**config.mk**
```make
export PLATFORM = asap7
export DESIGN_NAME = uart_tx_scheduler
export DESIGN_NICKNAME = d
export VERILOG_FILES = /design/src/rtl/uart_tx_scheduler.sv
export SDC_FILE = /design/constraint.sdc
export NUM_CORES = 1
export LEC_CHECK = 0
export ABC_AREA = 0
export ABC_CLOCK_PERIOD_IN_PS = 914
export BUFFER_PORTS_ARGS = -buffer_cell BUFx2_ASAP7_75t_R
export CAP_MARGIN = 20
export CELL_PAD_IN_SITES_DETAIL_PLACEMENT = 0
export CELL_PAD_IN_SITES_GLOBAL_PLACEMENT = 1
export CORE_MARGIN = 2.5
export CORE_UTILIZATION = 45
export CORNER = WC
export CTS_CLUSTER_DIAMETER = 30
export DETAILED_ROUTE_END_ITERATION = 8
export PLACE_DENSITY_LB_ADDON = 0.1
export SLEW_MARGIN = 20
export SYNTH_ARGS = -nofsm -noshare
export SYNTH_HDL_FRONTEND = slang
export SYNTH_SLANG_ARGS = --single-unit
```
**constraint.sdc**
```tcl
# times in ps, capacitances in fF
create_clock -name clk -period 914 [get_ports clk]
set_input_delay 137.1 -clock clk [delete_from_list [all_inputs] [get_ports clk]]
set_output_delay 137.1 -clock clk [all_outputs]
set_load 2 [all_outputs]
```
**src/rtl/uart_tx_scheduler.sv**
```systemverilog
// uart_tx_scheduler
//   Shares one UART transmitter among NUM_REQ byte sources. Sources are
//   served round-robin. A packet lock keeps a multi-byte packet from one
//   source contiguous. The block also owns the UART baud selection and only
//   applies baud changes between packets.
//
// Handshake: source i hands over a byte in the cycle where
//   req_valid[i] & req_ready[i] = 1. req_ready is combinational and is only
//   raised while the scheduler is in IDLE. A source must hold req_data and
//   req_last stable while req_valid is high and req_ready is low.
//
// Ports
//   clk, rst        clock, asynchronous active-high reset
//   req_valid/last  per-source byte valid / end-of-packet marker
//   req_data        per-source byte, source i at [8i+7:8i]
//   req_ready       per-source accept pulse
//   cfg_wr/cfg_sel  baud change request (code 3 ignored)
//   cfg_pending     a baud change is waiting to be applied
//   uart_wr/dat     one-cycle transmit strobe and byte to UART
//   uart_tx_busy    UART transmitter busy
//   uart_speed_sel  one-hot baud select to UART
//   grant_active    byte in flight or packet lock held
//   grant_id        current or most recent owner
//   err_timeout     one-cycle pulse when the UART never raised busy
//   state_dbg       current FSM state, for observation only

module uart_tx_scheduler #(
  parameter int          NUM_REQ       = 4,
  parameter int          BUSY_TIMEOUT  = 16,
  parameter int          LOCK_TIMEOUT  = 1000000,
  parameter logic [1:0]  DEFAULT_SPEED = 2'd0,
  localparam int         IDW           = $clog2(NUM_REQ)
) (
  input  logic                 clk,
  input  logic                 rst,
  input  logic [NUM_REQ-1:0]   req_valid,
  input  logic [NUM_REQ-1:0]   req_last,
  input  logic [NUM_REQ*8-1:0] req_data,
  output logic [NUM_REQ-1:0]   req_ready,
  input  logic                 cfg_wr,
  input  logic [1:0]           cfg_sel,
  output logic                 cfg_pending,
  output logic                 uart_wr,
  output logic [7:0]           uart_dat,
  input  logic                 uart_tx_busy,
  output logic [3:0]           uart_speed_sel,
  output logic                 grant_active,
  output logic [IDW-1:0]       grant_id,
  output logic                 err_timeout,
  output logic [1:0]           state_dbg
);

  localparam int BT_W = $clog2(BUSY_TIMEOUT + 1);
  localparam int LT_W = $clog2(LOCK_TIMEOUT + 1);

  typedef enum logic [1:0] {
    IDLE      = 2'd0,
    ISSUE     = 2'd1,
    WAIT_BUSY = 2'd2,
    WAIT_DONE = 2'd3
  } state_t;

  state_t           state, state_n;
  logic [IDW-1:0]   ptr;
  logic             lock;
  logic             cap_last;
  logic [1:0]       pend_code;
  logic [BT_W-1:0]  busy_cnt;
  logic [LT_W-1:0]  stall_cnt;

  logic             found;
  logic [IDW-1:0]   win;
  logic [IDW-1:0]   cand;
  int               idx;
  logic             grant;
  logic             apply;
  logic             stalling;
  logic             stall_drop;

  function automatic logic [3:0] speed_onehot(input logic [1:0] code);
    case (code)
      2'd1:    speed_onehot = 4'b0100;
      2'd2:    speed_onehot = 4'b0010;
      default: speed_onehot = 4'b1000;
    endcase
  endfunction

  // Winner selection. With the lock held only the owner may win; otherwise
  // the search starts just above the last winner and wraps.
  always_comb begin
    found = 1'b0;
    win   = '0;
    cand  = '0;
    idx   = 0;
    if (lock) begin
      found = req_valid[grant_id];
      win   = grant_id;
    end else begin
      for (int k = 1; k <= NUM_REQ; k++) begin
        idx  = (int'(ptr) + k) % NUM_REQ;
        cand = IDW'(idx);
        if (!found && req_valid[cand]) begin
          found = 1'b1;
          win   = cand;
        end
      end
    end
  end

  // Owner holds the lock but has nothing to send while we sit in IDLE.
  assign stalling   = (state == IDLE) && lock && !req_valid[grant_id];
  assign stall_drop = stalling && (stall_cnt == LT_W'(LOCK_TIMEOUT - 1));

  always_comb begin
    state_n     = state;
    req_ready   = '0;
    uart_wr     = 1'b0;
    err_timeout = 1'b0;
    grant       = 1'b0;
    apply       = 1'b0;
    case (state)
      IDLE: begin
        // A pending baud change takes the whole cycle; nothing is granted.
        if (!lock && cfg_pending) begin
          apply = 1'b1;
        end else if (found) begin
          grant          = 1'b1;
          req_ready[win] = 1'b1;
          state_n        = ISSUE;
        end
      end
      ISSUE: begin
        uart_wr = 1'b1;
        state_n = WAIT_BUSY;
      end
      WAIT_BUSY: begin
        if (uart_tx_busy) begin
          state_n = WAIT_DONE;
        end else if (busy_cnt == BT_W'(BUSY_TIMEOUT - 1)) begin
          err_timeout = 1'b1;
          state_n     = IDLE;
        end
      end
      WAIT_DONE: begin
        if (!uart_tx_busy) state_n = IDLE;
      end
      default: state_n = IDLE;
    endcase
  end

  always_ff @(posedge clk or posedge rst) begin
    if (rst) begin
      state          <= IDLE;
      ptr            <= IDW'(NUM_REQ - 1);
      lock           <= 1'b0;
      cap_last       <= 1'b0;
      grant_id       <= '0;
      uart_dat       <= '0;
      pend_code      <= '0;
      cfg_pending    <= 1'b0;
      uart_speed_sel <= speed_onehot(DEFAULT_SPEED);
      busy_cnt       <= '0;
      stall_cnt      <= '0;
    end else begin
      state <= state_n;

      // busy_cnt = cycles already spent in WAIT_BUSY
      if (state == ISSUE)          busy_cnt <= '0;
      else if (state == WAIT_BUSY) busy_cnt <= busy_cnt + 1'b1;

      if (grant) begin
        grant_id <= win;
        ptr      <= win;
        uart_dat <= req_data[{win, 3'b000} +: 8];
        cap_last <= req_last[win];
      end

      if (err_timeout)                               lock <= 1'b0;
      else if (state == WAIT_DONE && !uart_tx_busy)  lock <= ~cap_last;
      else if (stall_drop)                           lock <= 1'b0;

      if (stalling && !stall_drop) stall_cnt <= stall_cnt + 1'b1;
      else                         stall_cnt <= '0;

      // A write landing on the apply cycle wins and stays pending.
      if (apply) begin
        uart_speed_sel <= speed_onehot(pend_code);
        cfg_pending    <= 1'b0;
      end
      if (cfg_wr && cfg_sel != 2'd3) begin
        pend_code   <= cfg_sel;
        cfg_pending <= 1'b1;
      end
    end
  end

  assign grant_active = (state != IDLE) || lock;
  assign state_dbg    = state;

endmodule

```
Yosys cells after proc, flatten, opt, wreduce, memory -nomap -nowiden

Cells that the tools add are included.

Eq/ne operators: 12
Add/subtract/negate cells: 6
Magnitude comparators: 7
Bitwise gates (word level): 1
Shift-type cells: 1
Mux-type cells: 54
Reduce and logical (&&, ||, !) cells: 25

Operator list:

| operator                                                    | number |
|---|---|
| variable part select 32 x 6 -> 8 bit                        | 1 |
| 2-to-1 mux 1 bit                                            | 29 |
| adder 20 x 1 -> 20 bit (second input constant)              | 1 |
| == test 20 bit (second input constant)                      | 1 |
| 2-to-1 mux 2 bit                                            | 10 |
| 2-to-1 mux 20 bit                                           | 1 |
| less-than comparator 2 x 3 -> 1 bit (second input constant) | 6 |
| binary-select mux 1 bit (select 2 bit)                      | 6 |
| 2-to-1 mux 4 bit                                            | 3 |
| logical AND 1 bit                                           | 11 |
| 2-to-1 mux 5 bit                                            | 2 |
| inequality test 2 bit (second input constant)               | 4 |
| one-hot mux 2 bit (4 select lines)                          | 1 |
| one-hot mux 4 bit (2 select lines)                          | 1 |
| logical NOT 1 bit                                           | 7 |
| == test 2 bit (second input constant)                       | 3 |
| nonzero test 2 bit                                          | 3 |
| adder 5 x 1 -> 5 bit (second input constant)                | 1 |
| == test 5 x 4 -> 1 bit (second input constant)              | 1 |
| adder 2 x 1 -> 2 bit (second input constant)                | 2 |
| adder 2 bit (second input constant)                         | 2 |
| == test 2 x 1 -> 1 bit (second input constant)              | 2 |
| AND reduction 4 bit                                         | 1 |
| inequality test 3 bit (second input constant)               | 1 |
| other kinds (6)                                             | 6 |

Input bits: 46
Word-level logic and storage cells: 117
Output and inout bits: 24
Register bits after elaboration: 48

Longest topological paths before layout

Gate-level depths: netlist of run 1.

Word-level depth: 24
Mapped depth: 8
Mapped depth without buffers: 6

Worst setup path before layout of run 1

OpenSTA, ideal clock, no wires.

Kind: in2out
From: in req_valid[2]
To: out req_ready[2]
Stages: 8
Path slack: 296.4 ps
Data arrival time: 480.5 ps
Cell sequence: BUFx2 > INVx1 > OR5x1 > AND3x1 > AO32x1 > BUFx2 > OR2x2 > NOR2x1

Cells in the longest elaborated chain, start to end: 23
Elaborated cells on any way between the ends: 37

Ends and longest elaborated chain:

| item                                                                                                                           | line | text |
|---|---|---|
| from (decl)                                                                                                                    | 36   | `input logic [NUM_REQ-1:0] req_valid,` |
| binary-select mux 1 bit (select 2 bit)                                                                                         | 102  | `if (!found && req_valid[cand]) begin` |
| 2-to-1 mux 1 bit (not written as such)                                                                                         | 102  |  |
| 2-to-1 mux 1 bit                                                                                                               | 102  |  |
| 2-to-1 mux 1 bit                                                                                                               | 95   | `if (lock) begin` |
| logical NOT 1 bit                                                                                                              | 102  |  |
| logical AND 1 bit                                                                                                              | 102  |  |
| 2-to-1 mux 1 bit                                                                                                               | 102  |  |
| 2-to-1 mux 1 bit                                                                                                               | 95   |  |
| (+7 left out)                                                                                                                  | -    |  |
| 2-to-1 mux 2 bit                                                                                                               | 95   |  |
| less-than comparator 2 x 3 -> 1 bit (not written as such) / greater-or-equal comparator 2 x 1 -> 1 bit (equally long branches) | 128  | `req_ready[win] = 1'b1;` |
| logical AND 1 bit (not written as such)                                                                                        | 128  |  |
| 2-to-1 mux 1 bit (not written as such)                                                                                         | 128  |  |
| demux 1 bit (select 2 bit)                                                                                                     | 128  |  |
| 2-to-1 mux 4 bit (*)                                                                                                           | 126  | `end else if (found) begin` |
| 2-to-1 mux 4 bit (*)                                                                                                           | 124  | `if (!lock && cfg_pending) begin` |
| 2-to-1 mux 4 bit (*)                                                                                                           | 121  | `case (state)` |
| to (decl)                                                                                                                      | 39   | `output logic [NUM_REQ-1:0] req_ready,` |

Every way passes the cells marked *; elsewhere a longest branch is shown, timed or not. The select of a mux whose other input is x is not followed.

Final worst setup path of run 1

From: reg state[1], in the netlist state_dbg[1]
To: out req_ready[3]

Cells in the longest elaborated chain, start to end: 2

Ends and longest elaborated chain:

| item                   | line | text |
|---|---|---|
| from (decl)            | 63   | `state_t state, state_n;` |
| from (signal assigned) | 165  | `state <= state_n;` |
| logical NOT 2 bit      | 121  |  |
| 2-to-1 mux 4 bit       | 121  |  |

Every way passes these cells.

==> results.yml, run 1 <==
logic_synthesis:
  yosysSeqAreaShare_pct: 40.0
  syn_area_um2: 44.5
  ys.flop_type: "DFFASRHQNx1"
  synthesis.instances: 332
  synth_seq_cells: 47
  syn_avg_cell_area_um2: 0.134
  postSynth.asyncResetShare_pct: 100
  yosysUniqueCellTypes: 37
  yosys_warnings: 1
pwr:
  switching_share_pct: 45.2
  p_comb_share_pct: 51.8
  cellPowerDensity_nw_per_um2: 3670
  p_sw_uw: 88.2
  pwr-share-seq_pct: 36.4
  p_leak_nw: 497
  ir_drop_v: 0.00156
  p_clk_share_pct: 11.7
  p_int_uw: 106
setup_path:
  ff2ff_setup_slack_ps: 307
  crit_path_end_kind: "output pin"
  worst-path-max-fanout: 12
  critical_path.cell_chain: "AND2x2 > AND2x2 > AOI221x1 > AO31x2 > NOR2x1 > BUFx2"
  worst_path_most_repeated_cell: "AND2x2"
  crit_path_max_incr_delay_ps: 163
  critical-path-slowest-cell: "DFFASRHQNx1"
  critical_path_class: "flip-flop to output pin"
  critPathRequiredTime_ps: 777
  worstPathArrival_ps: 597
  crit_path_start_kind: "flip-flop"
run:
  maxCapViolations: 0
drt:
  postRouteWirelength_mm: 1.00
  first_pass_iters: 3
  drcViolationCount: 0
  ant_nets: 0
  route.vias.total: 3398
  wl_per_cell_um: 1.96
  first_iter_violations: 154
  via_per_inst: 6.68
cells_and_area:
  design_area_um2: 53.1
  final_common_cell: "BUFx2"
  diodes: 0
  drive_above_1_share_pct: 30.7
  nets: 482
  area_growth_pct: 19.4
  fillers: 583
  final_cell_mix: "BUFx2 (77), DFFASRHQNx1 (47), TIEHIx1 (47), INVx1 (40), NAND2x1 (32)"
placement:
  hpwl_um: 796
  place_area_um2: 52.3
  io_buffer_count: 68
  gp_congestion: 0.566
clock_tree:
  clock_path_buffers: 2
  cts_hold_buf: 0
  clock_sinks: 47
  ctsResizeCount: 0
  cts-root-buf: "BUFx2"
  cts_setup_buffers: 0
  cts-htree-levels: 2
  clk_latency_ps: 87
  cts_buffers: 5
  cts_tree: "done"
  clk_pin_slew_ps: 72
floorplan:
  initial_utilization_pct: 46.3
  io_pins: 70
  die_w_um: 14.9
  rows: 36
  coreArea_um2: 96.1
  die_h_um: 14.9
  die-area_um2: 223
timing:
  period_needed_ps: 734
  setup_viol: 0
  rsz0062_at_grt: "no"
  period_share_pct: 80.3
  hold_viol_final: 0
  max-slew-margin-rel_pct: 43.4
  max_slew.worst_pin.slew_ps: 181
  clock.fmax_mhz: 1360
  fin_setup_tns_ps: 0
  fin_skew_ps: 11.3
  slew_violations: 0
global_route:
  grt_max_degree: 25
  grtUsageTotal_pct: 5.29
  grt_pass1_vias: 3184
  grt_pass1_wl_mm: 1.58
  grt-ovfl-total: 0
run_status:
  status: "finished, final reports clean"
worst_hold_path:
  min_path_type: "input pin to flip-flop"
[metrics by stage]
stage                     power (mW)  hold slack [ps]  utilization (%)  instances  setup WS, ps
after floorplan                0.156             98.1                -        378           296
after global placement         0.174              102             54.4        501           256
after detailed placement       0.174              101             54.4        501           250
after CTS                      0.197             65.9             55.3        509           171
after global routing           0.205             62.2             55.3        509           142
final                          0.195             71.6             55.3        509           180
[power groups by stage]
| stage | logic [mW] | registers [mW] | clock network [mW] |
|---|---|---|---|
| 5_1_grt | 0.108 | 0.0724 | 0.0251 |
| 3_3_place_gp | 0.101 | 0.0722 | 0 |
| 3_5_place_dp | 0.102 | 0.0723 | 0 |
| 2_1_floorplan | 0.0908 | 0.0651 | 0 |
| 4_1_cts | 0.102 | 0.0711 | 0.0237 |
| 6_report | 0.101 | 0.0711 | 0.0228 |
[kinds of logic (layout without fill, tap and decap cells)]
| group | after synthesis | in the layout | synth area share, % |
|---|---|---|---|
| and+or+nand+nor | 153 | 153 | 32.2 |
| AOI/OAI and AO/OA | 63 | 63 | 18.1 |
| buffers and inverters | 62 | 121 | 7.63 |
| DFF | 47 | 47 | 40.0 |
| xor gates and xnor gates | 5 | 5 | 1.83 |
| other | 2 | 48 | 0.197 |
[path summary, 6_finish.rpt]
check                                 to         start  cells past startpoint
setup / recovery            req_ready[3]  state_dbg[1]                      6
hold / removal              state_dbg[0]  uart_tx_busy                      3
setup reg to reg           stall_cnt[19]  stall_cnt[1]                      6
hold reg to reg              uart_dat[6]   uart_dat[6]                      2
max in group asynchronous    uart_dat[0]           rst                      3
min in group asynchronous   stall_cnt[3]           rst                      2
[registers in the layout (all words and copies together) (netlist names)]
register        cells
uart_dat            8
lock                1
grant_id            2
cfg_pending         1
pend_code           2
cap_last            1
busy_cnt            5
ptr                 2
uart_speed_sel      3
stall_cnt          20
state_dbg           2
[cell usage after synthesis, types with 2 or more instances]
master	instances	share of area (%)
AND2x2	17	3.3
AND3x1	27	5.3
AND4x1	13	3.0
AO21x1	7	1.4
AO221x1	9	2.9
AO31x2	2	1.0
AO32x1	2	0.52
AOI211x1	2	0.79
AOI21x1	3	0.79
BUFx2	20	3.3
DFFASRHQNx1	47	40
INVx1	41	4.0
NAND2x1	32	6.3
NOR2x1	10	2.0
OA211x2	8	2.1
OA21x2	8	1.8
OA31x2	2	0.98
OAI21x1	17	4.5
OR2x2	5	0.98
OR2x4	2	0.52
OR3x1	14	2.8
OR4x1	24	5.5
OR5x1	4	1.0
XNOR2x2	3	1.1
[area by class of cell]
type,count,area (um^2),share of cell area [%]
Tap cell,72,2.10,3.95
Timing Repair Buffer,72,5.25,9.88
Clock buffer,5,0.365,0.686
Inverter,41,1.81,3.40
Tie cell,48,2.10,3.95
Multi-Input combinational cell,221,23.2,43.7
Clock inverter,3,0.481,0.906
Sequential cell,47,17.8,33.5
[layer usage]
metal / wire length [um] / global-route usage (%)
M7: 0 / 0
M6: 0 / 0
M3: 448 / 9.50
M5: 100 / 3.51
M2: 374 / 11.4
M4: 76 / 1.67
[worst max-delay path: cells and delay by family (launching register included)]
family | cells | cell delay [ps]
flip-flops | 1 | 163
buffers and inverters | 1 | 38
AO/OA/AOI/OAI | 2 | 187
AND/OR/NAND/NOR | 3 | 120
Note: power is estimated with default switching activity, not from simulation.
==> run 2: changes to the inputs <==
--- a/config.mk
+++ b/config.mk
@@ -6,13 +6,13 @@
 export NUM_CORES = 1
 export LEC_CHECK = 0
 export ABC_AREA = 0
-export ABC_CLOCK_PERIOD_IN_PS = 914
+export ABC_CLOCK_PERIOD_IN_PS = 710
 export BUFFER_PORTS_ARGS = -buffer_cell BUFx2_ASAP7_75t_R
 export CAP_MARGIN = 20
 export CELL_PAD_IN_SITES_DETAIL_PLACEMENT = 0
 export CELL_PAD_IN_SITES_GLOBAL_PLACEMENT = 1
 export CORE_MARGIN = 2.5
-export CORE_UTILIZATION = 45
+export CORE_UTILIZATION = 44
 export CORNER = WC
 export CTS_CLUSTER_DIAMETER = 30
 export DETAILED_ROUTE_END_ITERATION = 8
==> constraint.sdc (replaced) <==
# times in ps, capacitances in fF
create_clock -name clk -period 710 [get_ports clk]
set_input_delay 106.5 -clock clk [delete_from_list [all_inputs] [get_ports clk]]
set_output_delay 106.5 -clock clk [all_outputs]
set_load 2 [all_outputs]
==> run 2 against run 1 <==
Compared with the run above:
- total power increased by 30%
- global-route usage about the same
- design area increased by 0.93%
- core utilization decreased by 0.088 points
- combinational power increased by 33%
- sequential share of layout area decreased by 0.31 points
- via count increased by 0.79%
- cell count increased by 0.79%
- critical path depth increased by 1
- critical path type unchanged
==> results.yml, run 2 (synthesized netlist as in run 1, its figures left out) <==
pwr:
  ir_drop_v: 0.00179
  finalPower_uw: 253
  cellPowerDensity_nw_per_um2: 4720
  p_leak_nw: 506
clock_tree:
  cts_setup_buffers: 0
  cts_buffers: 5
  cts_tree: "done"
  clk_pin_slew_ps: 74
  clock_sinks: 47
  cts-htree-levels: 2
  clk_latency_ps: 87
  ctsResizeCount: 0
  clock_path_buffers: 2
  cts-root-buf: "BUFx2"
  cts_hold_buf: 0
setup_path:
  critPathRequiredTime_ps: 604
  path_buf_inv: 2
  cp_top_family: "simple AND/OR/NAND/NOR gates"
  crit_path_start_kind: "flip-flop"
  worst-path-max-fanout: 11
  worstPathArrival_ps: 567
  critical_path_class: "flip-flop to output pin"
  crit_path_end_kind: "output pin"
  critical-path-slowest-cell: "DFFASRHQNx1"
  critical_path.cell_chain: "AND3x1 > AND3x1 > AOI221x1 > BUFx2 > OR2x2 > NOR2x1 > BUFx2"
  crit_path_max_incr_delay_ps: 153
drt:
  first_iter_violations: 120
  postRouteWirelength_mm: 1.00
  wl_per_cell_um: 1.96
  drcViolationCount: 0
  route.vias.total: 3425
  ant_nets: 0
  first_pass_iters: 4
  via_per_inst: 6.68
timing:
  rsz0062_at_grt: "no"
  period_share_pct: 94.8
  fin_skew_ps: 10.3
  max-slew-margin-rel_pct: 52.3
  period_needed_ps: 673
  hold_viol_final: 0
  setup_viol: 0
  slew_violations: 0
  max_slew.worst_pin.slew_ps: 153
  clock.fmax_mhz: 1490
  fin_setup_tns_ps: 0
floorplan:
  die-area_um2: 227
  rows: 36
  coreArea_um2: 97.1
  die_w_um: 15.1
  die_h_um: 15.1
  initial_utilization_pct: 45.8
  io_pins: 70
placement:
  hpwl_um: 819
  gp_congestion: 0.535
  io_buffer_count: 68
  place_area_um2: 52.8
cells_and_area:
  largest_registers: "stall_cnt: 20 flops, uart_dat: 8 flops, busy_cnt: 5 flops"
  fillers: 552
  largest-register: "stall_cnt"
  drive_above_1_share_pct: 31.3
  final_common_cell: "BUFx2"
  nets: 486
  area_growth_pct: 20.5
  multi_input_area_um2: 23.2
  design_area_um2: 53.6
  largest_reg_flops: 20
  final_cell_mix: "BUFx2 (79), DFFASRHQNx1 (47), TIEHIx1 (47), INVx1 (40), NAND2x1 (32)"
  diodes: 0
  register_area_um2: 17.8
run:
  maxCapViolations: 0
global_route:
  grt_pass1_wl_mm: 1.60
  grtUsageTotal_pct: 5.31
  grt_pass1_vias: 3262
  grt_max_degree: 24
  grt-ovfl-total: 0
worst_hold_path:
  min_path_type: "input pin to async pin"
run_status:
  status: "finished, final reports clean"
run 2: cell types whose count changed in the layout (fill, tap and decap cells not counted), sizes merged:
cell | previous run | this run
BUF | 77 | 81
run 2: area by class of cell:
| cell class | instances | area share, % |
|---|---|---|
| clock buffer | 5 | 0.680 |
| clock inverter | 3 | 0.897 |
| inverter | 41 | 3.37 |
| multi-input combinational | 221 | 43.3 |
| sequential | 47 | 33.2 |
| tap | 72 | 3.92 |
| tie | 48 | 3.92 |
| timing repair buffer | 76 | 10.7 |
run 2: worst paths after layout:
check / start / to / slack [ps] / cells past startpoint
worst max-delay path: state_dbg[0] / req_ready[2] / 37 / 7
worst min-delay path: rst / stall_cnt[17] / 23 / 2
worst max register to register: stall_cnt[0] / stall_cnt[19] / 104 / 6
worst min register to register: uart_dat[5] / uart_dat[5] / 100 / 2
max in group asynchronous: rst / lock / 518 / 4
min in group clk: uart_tx_busy / state_dbg[0] / 39 / 3
run 2: per-layer routing:
| layer | vias to the layer above | global-route usage, % | wire (um) | part of all wire [%] |
|---|---|---|---|---|
| M7 | - | 0 | 0 | 0 |
| M6 | 0 | 0 | 0 | 0 |
| M5 | 0 | 3.67 | 109 | 11 |
| M4 | 63 | 1.64 | 78 | 7.8 |
| M3 | 190 | 9.93 | 462 | 46 |
| M2 | 1836 | 10.9 | 354 | 35 |
| M1 | 1336 | - | - | - |
run 2: report_power, final:
part / internal (mW) / total [mW] / switching, mW
sequential: 0.0715 / 0.0897 / 0.0181
clock: 0.00784 / 0.0291 / 0.0213
combinational: 0.0591 / 0.134 / 0.0746
run 2: worst register-to-register path: stages, from the launching register on:
cell and delay [ps]:
DFFASRHQNx1 131, OR5x2 103, OR5x1 115, OR5x1 104, OR4x1 76, XNOR2x1 24
AND2x4 30
run 2: through the flow:
step | hold slack [ps] | setup slack [ps] | instances | util [%]
finish | 23.0 | 36.7 | 513 | 55.2
global placement | 102 | 121 | 503 | 54.0
global route | 19.7 | 10.8 | 513 | 55.2
floorplan | 98.1 | 137 | 378 | -
detailed placement | 103 | 117 | 505 | 54.4
CTS | 22.7 | 30.9 | 513 | 55.2
